`config.mk`:
```
export PLATFORM = ihp-sg13g2
export DESIGN_NAME = serial_negator
export DESIGN_NICKNAME = d
export VERILOG_FILES = /design/src/rtl/serial_neg_pkg.sv /design/src/rtl/serial_neg_lane.sv /design/src/rtl/serial_negator.sv
export SDC_FILE = /design/constraint.sdc
export NUM_CORES = 1
export LEC_CHECK = 0
export BUFFER_PORTS_ARGS = -buffer_cell sg13g2_buf_4
export CORE_ASPECT_RATIO = 1.2
export CORE_MARGIN = 18
export CORE_UTILIZATION = 50
export DETAILED_ROUTE_END_ITERATION = 16
export HOLD_SLACK_MARGIN = 0.02
export PLACE_DENSITY = 0.85
export RECOVER_POWER = 25
export SLEW_MARGIN = 30
export SYNTH_ARGS = -nofsm -noshare
export SYNTH_HDL_FRONTEND = slang
export SYNTH_SLANG_ARGS = --single-unit
```
`constraint.sdc`:
```
create_clock -name t_clk -period 2.3 [get_ports t_clk]
set_clock_uncertainty 0.05 [all_clocks]
set_input_delay 0.46 -clock t_clk [delete_from_list [all_inputs] [get_ports t_clk]]
set_output_delay 0.46 -clock t_clk [all_outputs]
set_load 0.02 [all_outputs]
```
`src/rtl/serial_neg_pkg.sv`:
```
// Shared constants for the bit-serial negator: FSM encoding, lane slice widths
// and a counter-width helper.
package serial_neg_pkg;

  localparam logic [0:0] StIdle = 1'b0;
  localparam logic [0:0] StRun  = 1'b1;

  localparam int unsigned LaneBitW = 1;
  localparam int unsigned LaneNegW = 1;

  function automatic int unsigned cnt_width(input int unsigned width);
    return (width > 1) ? $clog2(width) : 1;
  endfunction

endpackage

```
`src/rtl/serial_neg_lane.sv`:
```
// One bit-serial lane: two's-complement negate (or pass-through), registered
// output bit, word assembly and overflow flag.
module serial_neg_lane
  import serial_neg_pkg::*;
#(
  parameter int unsigned Width = 8
) (
  input  logic                clk_i,
  input  logic                rst_ni,
  input  logic                accept_i,
  input  logic                first_i,
  input  logic                last_i,
  input  logic [LaneBitW-1:0] bit_i,
  input  logic [LaneNegW-1:0] neg_i,
  output logic [LaneBitW-1:0] out_bit_o,
  output logic [Width-1:0]    out_word_o,
  output logic                ovf_o
);

  logic             neg_q, seen_q, out_bit_q, ovf_q;
  logic [Width-2:0] asm_q;
  logic [Width-1:0] out_word_q;
  logic             neg_eff, seen_eff, res;
  logic [Width-1:0] full_word;

  // The LSB restarts the word: neg is sampled and the seen-one flag is cleared.
  assign neg_eff   = first_i ? neg_i[0] : neg_q;
  assign seen_eff  = first_i ? 1'b0 : seen_q;
  assign res       = bit_i[0] ^ (neg_eff & seen_eff);
  assign full_word = {res, asm_q};

  always_ff @(posedge clk_i or negedge rst_ni) begin
    if (!rst_ni) begin
      neg_q      <= 1'b0;
      seen_q     <= 1'b0;
      out_bit_q  <= 1'b0;
      asm_q      <= '0;
      out_word_q <= '0;
      ovf_q      <= 1'b0;
    end else if (accept_i) begin
      neg_q     <= neg_eff;
      seen_q    <= seen_eff | bit_i[0];
      out_bit_q <= res;
      asm_q     <= full_word[Width-1:1];
      if (last_i) begin
        out_word_q <= full_word;
        ovf_q      <= neg_eff & bit_i[0] & res;
      end
    end
  end

  assign out_bit_o  = out_bit_q;
  assign out_word_o = out_word_q;
  assign ovf_o      = ovf_q;

endmodule

```
`src/rtl/serial_negator.sv`:
```
// Multi-lane bit-serial two's-complement negator with a shared framing FSM and
// per-lane datapaths.
module serial_negator
  import serial_neg_pkg::*;
#(
  parameter int unsigned WIDTH = 8,
  parameter int unsigned CH    = 2
) (
  input  logic                t_clk,
  input  logic                r_n,
  input  logic                in_valid,
  input  logic                in_first,
  input  logic [CH-1:0]       in_bit,
  input  logic [CH-1:0]       neg,
  output logic                out_valid,
  output logic [CH-1:0]       out_bit,
  output logic                word_valid,
  output logic [CH*WIDTH-1:0] out_word,
  output logic [CH-1:0]       ovf,
  output logic                frame_err
);

  localparam int unsigned CntW = cnt_width(WIDTH);

  logic [0:0]      state_q, state_d;
  logic [CntW-1:0] cnt_q, cnt_d;
  logic            out_valid_q, word_valid_q, frame_err_q, frame_err_d;
  logic            first_acc, accept, last_acc;

  assign first_acc = in_valid & in_first;
  assign accept    = first_acc | (in_valid & (state_q == StRun));
  assign last_acc  = accept & ~in_first & (cnt_q == CntW'(WIDTH - 1));

  always_comb begin
    state_d     = state_q;
    cnt_d       = cnt_q;
    frame_err_d = first_acc & (state_q == StRun) & (cnt_q != '0);
    if (first_acc) begin
      // A mid-word LSB abandons the partial word and starts a fresh one.
      state_d = StRun;
      cnt_d   = CntW'(1);
    end else if (accept) begin
      if (last_acc) begin
        state_d = StIdle;
        cnt_d   = '0;
      end else begin
        cnt_d = cnt_q + CntW'(1);
      end
    end
  end

  always_ff @(posedge t_clk or negedge r_n) begin
    if (!r_n) begin
      state_q      <= StIdle;
      cnt_q        <= '0;
      out_valid_q  <= 1'b0;
      word_valid_q <= 1'b0;
      frame_err_q  <= 1'b0;
    end else begin
      state_q      <= state_d;
      cnt_q        <= cnt_d;
      out_valid_q  <= accept;
      word_valid_q <= last_acc;
      frame_err_q  <= frame_err_d;
    end
  end

  for (genvar k = 0; k < CH; k++) begin : g_lane
    serial_neg_lane #(
      .Width(WIDTH)
    ) u_lane (
      .clk_i     (t_clk),
      .rst_ni    (r_n),
      .accept_i  (accept),
      .first_i   (in_first),
      .last_i    (last_acc),
      .bit_i     (in_bit[k]),
      .neg_i     (neg[k]),
      .out_bit_o (out_bit[k]),
      .out_word_o(out_word[k*WIDTH +: WIDTH]),
      .ovf_o     (ovf[k])
    );
  end

  assign out_valid  = out_valid_q;
  assign word_valid = word_valid_q;
  assign frame_err  = frame_err_q;

endmodule

```
Word-level counts from Yosys, hierarchy flattened
Cells that the tools add are included.
{"block": "word_totals", "register_bits": 45, "in_bits": 8, "output_inout_bits": 23}
{"block": "classes", "n_addsub": 1, "n_eq_ne": 1, "n_mux": 10, "n_bitwise": 18, "n_reduce_logical": 5}
{"cell": "$and 1x1->1", "count": 12}
{"cell": "$mux 3", "count": 3}
{"cell": "$mux 1", "count": 7}
{"cell": "$reduce_and 2->1", "count": 2}
{"cell": "$reduce_bool 2->1", "count": 2}
{"cell": "$add 3x1->3 const B", "count": 1}
{"cell": "$eq 3x3->1 const B", "count": 1}
{"cell": "$or 1x1->1", "count": 3}
{"cell": "$reduce_bool 3->1", "count": 1}
{"cell": "$xor 1x1->1", "count": 2}
{"cell": "$not 1->1", "count": 1}

Longest topological paths before layout
Gate-level depths: netlist (run 1).
{"block": "logic_depth", "ltp_word": 7, "mapped_depth": 4}

Cells and area by module
Synthesis (run 1) repeated with hierarchy kept, for this count alone.
{"block": "unflattened", "hier_cells": 130, "hier_area_um2": 3195.0}
{"module": "serial_neg_lane", "n_inst": 2, "cells_per_inst": 50, "area_per_inst_um2": 1315.4, "seq_area_each_um2": 881.8}
{"module": "serial_negator", "n_inst": 1, "cells_per_inst": 30, "area_per_inst_um2": 564.2, "seq_area_each_um2": 342.9}

Worst setup path after synthesis (run 1)
OpenSTA, ideal clock, no wires.
{"block": "synth_path", "path_type": "input to register", "start": "input in_first", "end": "register g_lane[0].u_lane.asm_q[1]", "t_arrival_ns": 0.965, "slack_ns": 1.163, "path_stages": 4, "n_path_buf": 2, "path_cell_list": "o21ai_1 -> buf_2 -> buf_2 -> mux2_1"}
{"block": "synth_between", "elab_chain_cells": 2}
{"item": "start: declaration", "line": "serial_negator.sv:12", "rtl": "input logic in_first,"}
{"item": "$and 1x1->1", "line": "serial_negator.sv:30", "rtl": "assign first_acc = in_valid & in_first;"}
{"item": "$or 1x1->1", "line": "serial_negator.sv:31", "rtl": "assign accept = first_acc | (in_valid & (state_q == StRun));"}
{"item": "end signal: assignment", "line": "serial_neg_lane.sv:44", "rtl": "asm_q <= full_word[Width-1:1];"}
{"item": "end: declaration", "line": "serial_neg_lane.sv:21", "rtl": "logic [Width-2:0] asm_q;"}
Every way passes these cells.
A chain may end at the register's enable or synchronous reset.

Final worst setup path (run 1)
{"block": "layout_path", "start": "register cnt_q[0]", "end": "register g_lane[1].u_lane.ovf_q"}
{"block": "layout_between", "elab_chain_cells": 3}
{"item": "start: declaration", "line": "serial_negator.sv:26", "rtl": "logic [CntW-1:0] cnt_q, cnt_d;"}
{"item": "start signal: assignment", "line": "serial_negator.sv:61", "rtl": "cnt_q <= cnt_d;"}
{"item": "$eq 3x3->1", "line": "serial_negator.sv:32", "rtl": "assign last_acc = accept & ~in_first & (cnt_q == CntW'(WIDTH - 1));"}
{"item": "$and 1x1->1", "line": "serial_negator.sv:32"}
{"item": "$reduce_and 2->1 (no source line)"}
{"item": "end signal: assignment", "line": "serial_neg_lane.sv:47", "rtl": "ovf_q <= neg_eff & bit_i[0] & res;"}
{"item": "end: declaration", "line": "serial_neg_lane.sv:20", "rtl": "logic neg_q, seen_q, out_bit_q, ovf_q;"}
Every way passes these cells.

==> results by group, run 1 <==
Run status
  – Status: complete, no violations

Placement
  – Pre-CTS WS: 0.746 ns
  – GPL Wtd Cong: between 0.4 and 0.5
  – DPL Wire Length: roughly 3.5 mm
  – Buffers on Ports: 30

Global route
  – GRT Util Overall: 0.0513
  – Vias in the first global route: 1111
  – First-pass GRT wire length: 7.42 mm
  – Initial antenna violation count: 0
  – Congestion Overflow GR: 0
  – Largest net degree at the start of global routing: 9

CTS
  – Worst skew pair latency: 0.23 ns
  – CTS max path bufs: 2
  – Htree depth: 3
  – Hold_buf cts: 0
  – CTS tree: built
  – CTS clk-pin slew, worst paths: 0.04 ns
  – Post CTS Setup Buffer Count: 0
  – CTS Buf Count: 9
  – PostCTS Resize Cnt: 0
  – CTS root buf: buf_4
  – Sink Count: 43

Routing
  – WL per Instance: 27.5 um
  – DRT Pass-1 Iters: 4
  – Vias: 1000
  – Vias per inst: 6.02
  – DR iter-0 viols: 34
  – Antenna-violating nets left: 0
  – Routed WL: 4.56 mm
  – # DRC: 0

Logic synthesis
  – Area leader, netlist: dfrbpq_1
  – Netlist area before placement: 3170 um2
  – Largest family of logic cells by synthesized area: multiplexers
  – Syn avg cell area: 26.4 um2
  – Multiplexer area fraction after synthesis: 0.207
  – Yosys warns: 1
  – #FFs+latches synth: 43
  – Mapped Nets: 128
  – Cells after Synth: 120
  – Compound-gate portion of the synthesized area: 0.0298
  – Seq/Total Area, Yosys: 0.665
  – Cell variety after synth: 21
  – Simple-Gate Fraction of Synth Area: 0.0510
  – Xor and xnor area share after synthesis: 0.00916
  – Area contributors post-synth: dfrbpq_1, mux2_1, buf_8
  – Top FF cell, synth: dfrbpq_1
  – Area share of the largest cell type after synthesis: 0.665

Finish
  – Final Util: 0.624
  – # diodes: 0
  – Nets: around 170
  – Area Growth Syn to Fin: 17.9%
  – Share of post-route cells with drive strength above 1: 0.247

Critical path
  – Startpoint types: flop
  – Critical Path RT: ~2.4 ns
  – Worst reg2reg endpoint: g_lane[1].u_lane.ovf_o
  – CP cell instances: nand3_1, nor3_2, buf_1, mux2_1
  – Slowest cell on crit path: nor3_2
  – Reg2Reg Depth: 4
  – Worst setup EP type: flop
  – WP buf/inv: 1
  – Critical path launch point: cnt_q[0]
  – Crit Path Max Fanout: 8
  – Max incr delay on CP: around 0.30 ns
  – R2r setup slk: about 0.94 ns
  – CP arrival: 1.42 ns
  – Top delay family on crit path: simple AND/OR/NAND/NOR gates
  – R2r startpoint: cnt_q[0]
  – Critical path class: flop to flop

Floorplan
  – Top Ports: 31
  – DIE AREA: 13400 um2
  – Die height: 123 um
  – Chip width: 109 um
  – Core Region: 5990 um2
  – # rows: 22
  – Starting density of the core: 0.529
  – Tap cells: 0

Timing
  – Count of pins over their slew limit: 0
  – Setup tns final: 0 ns
  – Final setup vio count: 0
  – Max-fanout violation count: 0
  – Slew headroom: 0.822
  – RSZ-0062 raised after global routing: false
  – Crit share post-route: 0.590
  – Worst-Margin Slew: 0.446 ns
  – Final critical-path setup slack: 0.942 ns
  – Tmin final: 1.36 ns
  – Final Hold Violating Endpoints: 0
  – Peak Freq: 0.736 GHz

Power and ir drop
  – Max rail drop VDD: ~3.6 mV
  – Leak: 172 nW
  – Power Dens Cells: 598 nW/um2

Hold path
  – Min-delay src: g_lane[0].u_lane.asm_q[0]
  – Hold EP: g_lane[0].u_lane.out_word_o[0]
  – HP Class: flop to flop
  – Hold path cells: 1

Flow run
  – Max_cap viols: 0
==> placed cells by master (no fill, tap or decap), types with 4 or more instances in the layout <==
cell type / Yosys / layout
inv_1: 5 / 10
a21oi_1: 5 / 5
dfrbpq_1: 43 / 43
buf_4: 0 / 38
buf_1: 4 / 10
mux2_1: 35 / 35
o21ai_1: 4 / 4
==> worst reg2reg max path, stage delays in order (launching register included) <==
cell,delay [ns]
dfrbpq_1,0.24
nand3_1,0.16
nor3_2,0.30
buf_1,0.28
mux2_1,0.21
==> where the power goes <==
group | switching [W] | internal [W]
Combinational | 0.000179 | 0.000276
Sequential | 0.000113 | 0.00135
Clock | 0.000163 | 0.000150
Total | 0.000455 | 0.00178
==> layer usage <==
| metal | global-route usage | wire (um) | share of wire | vias up |
|---|---|---|---|---|
| Metal5 | 0 | 0 | 0 | - |
| Metal4 | 0 | 28 | 0.0061 | 0 |
| Metal3 | 0.0833 | 2110 | 0.46 | 4 |
| Metal2 | 0.127 | 2420 | 0.53 | 459 |
| Metal1 | - | - | - | 537 |
==> metrics by stage <==
| step | std cells | total power, W | hold slack, ns | area [um2] |
|---|---|---|---|---|
| after detailed placement | 152 | 0.00195 | 0.262 | 3580 |
| after floorplan | 120 | 0.00170 | 0.237 | 3170 |
| after CTS | 166 | 0.00226 | 0.274 | 3740 |
| final | 166 | 0.00223 | 0.271 | 3730 |
| after global routing | 166 | 0.00233 | 0.286 | 3730 |
| after global placement | 152 | 0.00192 | 0.248 | 3580 |
==> synthesized netlist by cell type (all sizes together), types with 3 or more instances <==
master / n
o21ai: 4
buf: 8
nor3: 3
dfrbpq: 43
mux2: 36
inv: 5
a21oi: 5
==> cells by family after synthesis <==
logic type	Yosys count
flops	43
mux	36
simple gates	16
buf+inv	13
compound gates	10
xor+xnor	2
==> registers in the layout, summed over array words and instances, names as in the netlist <==
name	cells
g_lane.u_lane.neg_q	2
frame_err	1
state_q	1
cnt_q	3
word_valid	1
g_lane.u_lane.asm_q	14
g_lane.u_lane.ovf_o	2
g_lane.u_lane.out_word_o	16
g_lane.u_lane.seen_q	2
out_valid	1
==> final cells by class <==
cell class | count | area, um2
fillers | 267 | 2250
flip-flops and latches | 43 | 2110
multi-input cells | 64 | 940
repair buffers | 40 | 503
clock buffers | 9 | 131
clock inverters | 5 | 27.2
inverters | 5 | 27.2
==> worst max-delay path by stage <==
| stage | endpoint | cells after the start |
|---|---|---|
| floorplan | g_lane[0].u_lane.asm_q[1] | 4 |
| global placement | g_lane[0].u_lane.asm_q[2] | 4 |
| detailed placement | g_lane[1].u_lane.asm_q[0] | 4 |
| CTS | g_lane[1].u_lane.ovf_o | 4 |
| global route | g_lane[1].u_lane.ovf_o | 4 |
| finish | g_lane[1].u_lane.ovf_o | 4 |
Power figures use the tool's default switching activity.
==> run 2: changes to the inputs <==
Settings changed: CORE_UTILIZATION 50 to 49, PLACE_DENSITY 0.85 to 0.86.
Clock period 2.3 ns to 1.2 ns, I/O delays scaled along.
==> run 2 against run 1 <==
Against the previous run: critical path depth unchanged; flip-flop and latch count unchanged; fmax up 20%; routed wire length up 13%; global-route usage up 0.57 points; combinational power up 99%; utilization down 2.2 points; sequential share of layout area down 1.2 points; final cell count up 3.0%; critical path type unchanged; critical endpoint is now g_lane[0].u_lane.out_word_o[1]; largest cell class unchanged.
==> results by group, run 2 (same netlist as run 1, synthesis figures left out) <==
Timing
  – Peak Freq: 0.887 GHz (was 0.736 GHz)
  – Max-fanout violation count: 0 (unchanged)
  – Count of pins over their slew limit: 0 (unchanged)
  – Tmin final: 1.13 ns (was 1.36 ns)
  – Worst-Margin Slew: 0.229 ns (was 0.446 ns)
  – Final Hold Violating Endpoints: 0 (unchanged)
  – Crit share post-route: 0.939 (was 0.590)
  – Slew headroom: 0.909 (was 0.822)
  – Final setup vio count: 0 (unchanged)

CTS
  – CTS Buf Count: 9 (unchanged)
  – Worst skew pair latency: 0.22 ns (was 0.23 ns)
  – Htree depth: 3 (unchanged)
  – CTS tree: built (unchanged)
  – CTS max path bufs: 2 (unchanged)
  – CTS clk-pin slew, worst paths: 0.04 ns (about the same)
  – Sink Count: 43 (unchanged)
  – CTS root buf: buf_4 (unchanged)
  – Hold_buf cts: 0 (unchanged)

Routing
  – DR iter-0 viols: 71 (was 34)
  – # DRC: 0 (unchanged)
  – DRT Pass-1 Iters: 4 (unchanged)
  – Vias: 1052 (was 1000)
  – WL per Instance: 30.0 um (was 27.5 um)
  – Vias per inst: 6.15 (was 6.02)
  – Routed WL: 5.14 mm (was 4.56 mm)
  – Antenna-violating nets left: 0 (unchanged)

Power and ir drop
  – Max rail drop VDD: 7.78 mV (was 3.62 mV)
  – Leak: 187 nW (was 172 nW)
  – Total power draw: 0.00431 W (was 0.00223 W)
  – Power Dens Cells: 1130 nW/um2 (was 598 nW/um2)

Critical path
  – R2r setup slk: 0.07 ns (was 0.94 ns)
  – Worst reg2reg endpoint: g_lane[0].u_lane.out_word_o[1] (was g_lane[1].u_lane.ovf_o)
  – Crit Path Max Fanout: 6 (was 8)
  – R2r startpoint: cnt_q[0] (unchanged)
  – Startpoint types: flop (unchanged)
  – Critical Path RT: 1.25 ns (was 2.36 ns)
  – Critical path class: flop to flop (unchanged)
  – Max incr delay on CP: 0.24 ns (was 0.30 ns)
  – Worst setup EP type: flop (unchanged)
  – Reg2Reg Depth: 4 (unchanged)
  – Crit path to: g_lane[0].u_lane.out_word_o[1] (was g_lane[1].u_lane.ovf_o)
  – CP cell instances: nand3_1, nor3_2, buf_2, mux2_1 (was nand3_1, nor3_2, buf_1, mux2_1)
  – Critical path launch point: cnt_q[0] (unchanged)
  – Slowest cell on crit path: dfrbpq_1 (was nor3_2)
  – CP arrival: 1.18 ns (was 1.42 ns)

Finish
  – Share of post-route cells with drive strength above 1: 0.269 (was 0.247)
  – Max reg flops: 16 (unchanged)
  – Most common cell after layout, fill and taps aside: dfrbpq_1 (unchanged)
  – Nets: 176 (was 171)
  – Most frequent cells in the layout: dfrbpq_1, buf_4, mux2_1 (unchanged)
  – Area Growth Syn to Fin: 20.4% (was 17.9%)
  – # diodes: 0 (unchanged)
  – Post-route cell area: 3810 um2 (was 3730 um2)

Global route
  – Vias in the first global route: 1093 (was 1111)
  – GRT Util Overall: 0.0570 (was 0.0513)
  – Congestion Overflow GR: 0 (unchanged)
  – First-pass GRT wire length: 8.14 mm (was 7.42 mm)
  – Largest net degree at the start of global routing: 9 (unchanged)
  – Initial antenna violation count: 0 (unchanged)

Placement
  – Area after DPL: 3660 um2 (was 3580 um2)
  – DPL Wire Length: 4.03 mm (was 3.51 mm)
  – Buffers on Ports: 30 (unchanged)
  – GPL Wtd Cong: 0.480 (was 0.485)

Floorplan
  – Core Region: 6340 um2 (was 5990 um2)
  – Top Ports: 31 (unchanged)
  – DIE AREA: 13600 um2 (was 13400 um2)
  – Starting density of the core: 0.499 (was 0.529)
  – # rows: 23 (was 22)
  – Die height: 124 um (was 123 um)
  – Chip width: 109 um (about the same)
  – Tap cells: 0 (unchanged)

Run status
  – Status: complete, no violations (unchanged)

Flow run
  – Max_cap viols: 0 (unchanged)

Hold path
  – HP Class: input pin to flop (was flop to flop)
run 2: cell count changes in the layout (fill, tap and decap cells not counted):
cell	change
buf_2	+2
buf_4	+1
buf_8	+2
run 2: layout make-up:
cell class | count | area [um2]
inverters | 5 | 27.2
clock inverters | 5 | 27.2
clock buffers | 9 | 131
flip-flops and latches | 43 | 2110
repair buffers | 45 | 582
fillers | 307 | 2530
multi-input cells | 64 | 940
run 2: how the worst min path moves through the flow:
stage	slack [ns]	from	to	cells past startpoint
2_1_floorplan	0.24	g_lane[0].u_lane.seen_q	g_lane[0].u_lane.seen_q	2
3_3_place_gp	0.25	g_lane[0].u_lane.seen_q	g_lane[0].u_lane.seen_q	2
3_5_place_dp	0.26	g_lane[1].u_lane.seen_q	g_lane[1].u_lane.seen_q	2
4_1_cts	0.13	in_bit[1]	g_lane[1].u_lane.seen_q	3
5_1_grt	0.13	in_bit[0]	g_lane[0].u_lane.seen_q	3
6_report	0.13	in_bit[0]	g_lane[0].u_lane.seen_q	3
run 2: timing repair:
action,in CTS,in global routing
endpoints found under the setup margin,0,14
gates resized for setup,0,3
setup buffers,0,0
run 2: where the power goes:
part	switching (W)	internal, W	total [W]
clock network	0.000306	0.000288	0.000594
logic	0.000366	0.000540	0.000906
registers	0.000225	0.00259	0.00281
run 2: metrics by stage:
stage / util / TNS (ns) / worst slack, ns / hold slack [ns] / std cells
floorplan: - / 0 / 0.239 / 0.237 / 120
global placement: 0.576 / 0 / 0.144 / 0.248 / 157
detailed placement: 0.576 / 0 / 0.0463 / 0.259 / 157
CTS: 0.601 / 0 / 0.0335 / 0.129 / 171
global route: 0.601 / -0.00137 / -0.00137 / 0.132 / 171
finish: 0.601 / 0 / 0.0727 / 0.133 / 171
run 2: critical path: cells and delay by family (launching register included):
kind	cells	cell delay [ns]
buf+inv	1	0.17
flops	1	0.24
mux	1	0.19
simple gates	2	0.35
run 2: routing by layer:
metal   up-vias  global-route usage  wire length (um)  share of wire
Metal1      546                   -                 -              -
Metal2      498               0.171              3100           0.60
Metal3        8              0.0712              1960           0.38
Metal4        0                   0                78          0.015
Metal5        -                   0                 0              0
==> run 3: changes to the inputs <==
Settings changed: ABC_AREA set to 1, CORE_UTILIZATION 49 to 50, PLACE_DENSITY 0.86 to 0.87.
==> run 3 against run 2 <==
Against the previous run: critical path depth rose by 2; clock power rose by 2%; fmax rose by 16%; highest routed layer unchanged; power fell by 14%; non-clock buffer count rose by 1.
==> results by group, run 3 <==
Logic synthesis
  – Area share of the largest cell type after synthesis: 0.645 (was 0.665)
  – Top-count cell post-synth: nand2_1 (was dfrbpq_1)
  – #FFs+latches synth: 43 (unchanged)
  – Top cells by count, synth: nand2_1, dfrbpq_1, o21ai_1 (was dfrbpq_1, mux2_1, a21oi_1, inv_1)
  – Mapped Nets: 197 (was 128)
  – Area contributors post-synth: dfrbpq_1, nand2_1, o21ai_1 (was dfrbpq_1, mux2_1, buf_8)
  – Cells after Synth: 189 (was 120)
  – Yosys warns: 1 (unchanged)
  – Syn avg cell area: 17.3 um2 (was 26.4 um2)
  – Area leader, netlist: dfrbpq_1 (unchanged)
  – Seq/Total Area, Yosys: 0.645 (was 0.665)
  – Top FF cell, synth: dfrbpq_1 (unchanged)
  – Netlist area before placement: 3270 um2 (was 3170 um2)
  – Cell variety after synth: 16 (was 21)

Power and ir drop
  – Total power draw: 0.00372 W (was 0.00431 W)
  – Leak: 182 nW (was 187 nW)
  – Max rail drop VDD: 6.86 mV (was 7.78 mV)
  – Power Dens Cells: 947 nW/um2 (was 1130 nW/um2)

Floorplan
  – Die height: 125 um (was 124 um)
  – Top Ports: 31 (unchanged)
  – Chip width: 110 um (was 109 um)
  – Starting density of the core: 0.512 (was 0.499)
  – DIE AREA: 13700 um2 (was 13600 um2)
  – Core Region: 6380 um2 (was 6340 um2)
  – Tap cells: 0 (unchanged)
  – # rows: 23 (unchanged)

Timing
  – Final setup vio count: 0 (unchanged)
  – Final Hold Violating Endpoints: 0 (unchanged)
  – Setup tns final: 0 ns (unchanged)
  – Max-fanout violation count: 0 (unchanged)
  – Count of pins over their slew limit: 0 (unchanged)
  – Crit share post-route: 0.812 (was 0.939)
  – Tmin final: 0.975 ns (was 1.13 ns)
  – Slew headroom: 0.911 (was 0.909)
  – Final critical-path setup slack: 0.225 ns (was 0.0727 ns)
  – Peak Freq: 1.03 GHz (was 0.887 GHz)
  – Worst-Margin Slew: 0.223 ns (was 0.229 ns)
  – RSZ-0062 raised after global routing: false

Placement
  – GPL Wtd Cong: 0.465 (was 0.480)
  – DPL Wire Length: 3.95 mm (was 4.03 mm)
  – Area after DPL: 3790 um2 (was 3660 um2)
  – Pre-CTS WS: 0.154 ns (was 0.0463 ns)
  – Buffers on Ports: 30 (unchanged)

Routing
  – Vias per inst: 5.53 (was 6.15)
  – Routed wl Metal3: 1.98 mm (was 1.96 mm)
  – DRT Pass-1 Iters: 4 (unchanged)
  – Routed WL: 5.05 mm (was 5.14 mm)
  – # DRC: 0 (unchanged)
  – Metal4 wire length: 77 um (was 78 um)
  – WL Metal2: 2.99 mm (was 3.10 mm)
  – DR iter-0 viols: 38 (was 71)
  – WL per Instance: 21.1 um (was 30.0 um)
  – Antenna-violating nets left: 0 (unchanged)
  – Vias: 1321 (was 1052)

Critical path
  – Crit Path Max Fanout: 8 (was 6)
  – Crit path top cell by count: nand2_1
  – Crit path to: g_lane[1].u_lane.out_word_o[1] (was g_lane[0].u_lane.out_word_o[1])
  – Critical path class: flop to flop (unchanged)
  – Critical Path RT: 1.26 ns (was 1.25 ns)
  – R2r startpoint: cnt_q[0] (unchanged)
  – Max incr delay on CP: 0.19 ns (was 0.24 ns)
  – R2r setup slk: 0.23 ns (was 0.07 ns)
  – CP arrival: 1.03 ns (was 1.18 ns)
  – Startpoint types: flop (unchanged)
  – CP cell instances: nand2_1, nor2_2, nand2_2, buf_1, nand2_1, o21ai_1 (was nand3_1, nor3_2, buf_2, mux2_1)
  – WP buf/inv: 1 (unchanged)
  – Reg2Reg Depth: 6 (was 4)
  – Top delay family on crit path: simple AND/OR/NAND/NOR gates (unchanged)
  – Worst setup EP type: flop (unchanged)
  – Critical path launch point: cnt_q[0] (unchanged)
  – Slowest cell on crit path: dfrbpq_1 (unchanged)
  – WP depth: 6 (was 4)
  – Worst reg2reg endpoint: g_lane[1].u_lane.out_word_o[1] (was g_lane[0].u_lane.out_word_o[1])

CTS
  – CTS root buf: buf_4 (unchanged)
  – Htree depth: 3 (unchanged)
  – Worst skew pair latency: 0.23 ns (was 0.22 ns)
  – CTS clk-pin slew, worst paths: 0.05 ns (was 0.04 ns)
  – Sink Count: 43 (unchanged)
  – Post CTS Setup Buffer Count: 0 (unchanged)
  – PostCTS Resize Cnt: 0 (unchanged)
  – CTS tree: built (unchanged)
  – CTS Buf Count: 9 (unchanged)
  – CTS max path bufs: 2 (unchanged)
  – Hold_buf cts: 0 (unchanged)

Flow run
  – Max_cap viols: 0 (unchanged)

Finish
  – Post-route cell area: 3920 um2 (was 3810 um2)
  – Max reg flops: 16 (unchanged)
  – Share of post-route cells with drive strength above 1: 0.205 (was 0.269)
  – Most frequent cells in the layout: nand2_1, dfrbpq_1, buf_4 (was dfrbpq_1, buf_4, mux2_1)
  – Nets: 244 (was 176)
  – # diodes: 0 (unchanged)
  – Most common cell after layout, fill and taps aside: nand2_1 (was dfrbpq_1)
  – Area Growth Syn to Fin: 20.1% (was 20.4%)

Global route
  – GRT Util Overall: 0.0559 (was 0.0570)
  – Initial antenna violation count: 0 (unchanged)
  – Largest net degree at the start of global routing: 9 (unchanged)
  – First-pass GRT wire length: 8.32 mm (was 8.14 mm)
  – Vias in the first global route: 1369 (was 1093)
  – Congestion Overflow GR: 0 (unchanged)

Hold path
  – HP Class: input pin to flop (unchanged)

Run status
  – Status: complete, no violations (unchanged)
## run 3: cell count changes in the layout (fill, tap and decap cells not counted), sizes merged, moves of 5 or more
| cell | delta |
|---|---|
| o21ai | +26 |
| a21oi | -5 |
| nor2 | +5 |
| inv | +19 |
| mux2 | -34 |
| nand2 | +61 |
## run 3: final cells by class
| type | instances | area (um2) |
|---|---|---|
| multi-input cells | 112 | 927 |
| repair buffers | 46 | 599 |
| flip-flops and latches | 43 | 2110 |
| inverters | 24 | 132 |
| clock inverters | 5 | 27.2 |
| clock buffers | 9 | 131 |
| fillers | 320 | 2460 |
## run 3: cell families (layout without fill, tap and decap cells)
kind of cell,Yosys count,count (layout),share of synthesized area
AO/OA/AOI/OAI,31,31,0.0872
buffers and inverters,34,84,0.0711
flip-flops,43,43,0.645
multiplexers,2,2,0.0111
AND/OR/NAND/NOR,79,79,0.186
## run 3: how the worst min path moves through the flow
stage / from / end / slack (ns) / depth (start not counted)
detailed placement: g_lane[1].u_lane.asm_q[2] / g_lane[1].u_lane.asm_q[1] / 0.23 / 2
global placement: g_lane[1].u_lane.asm_q[1] / g_lane[1].u_lane.asm_q[0] / 0.22 / 2
global route: in_bit[1] / g_lane[1].u_lane.seen_q / 0.14 / 3
CTS: in_bit[1] / g_lane[1].u_lane.seen_q / 0.14 / 3
finish: in_bit[1] / g_lane[1].u_lane.seen_q / 0.14 / 3
floorplan: g_lane[0].u_lane.asm_q[1] / g_lane[0].u_lane.asm_q[0] / 0.22 / 2
## run 3: tightest hold or removal path, cell delays in order
cell     delay [ns]
buf_4          0.06
nand2_1        0.04
o21ai_1        0.04
## run 3: per-layer routing
layer   global-route usage  part of all wire  vias to the layer above
Metal5                   0                 0                        -
Metal4                   0             0.015                        0
Metal3              0.0765              0.39                       18
Metal2               0.159              0.59                      577
Metal1                   -                 -                      726
## run 3: metrics by stage
stage | hold slack, ns | cells | utilization
3_5_place_dp | 0.228 | 225 | 0.593
4_1_cts | 0.139 | 239 | 0.618
2_1_floorplan | 0.218 | 189 | -
3_3_place_gp | 0.222 | 225 | 0.593
5_1_grt | 0.139 | 239 | 0.614
6_report | 0.140 | 239 | 0.614
## run 3: where the power goes
part	internal [W]	switching [W]	total (W)
Sequential	0.00236	0.000110	0.00247
Combinational	0.000301	0.000341	0.000642
Clock	0.000288	0.000316	0.000604
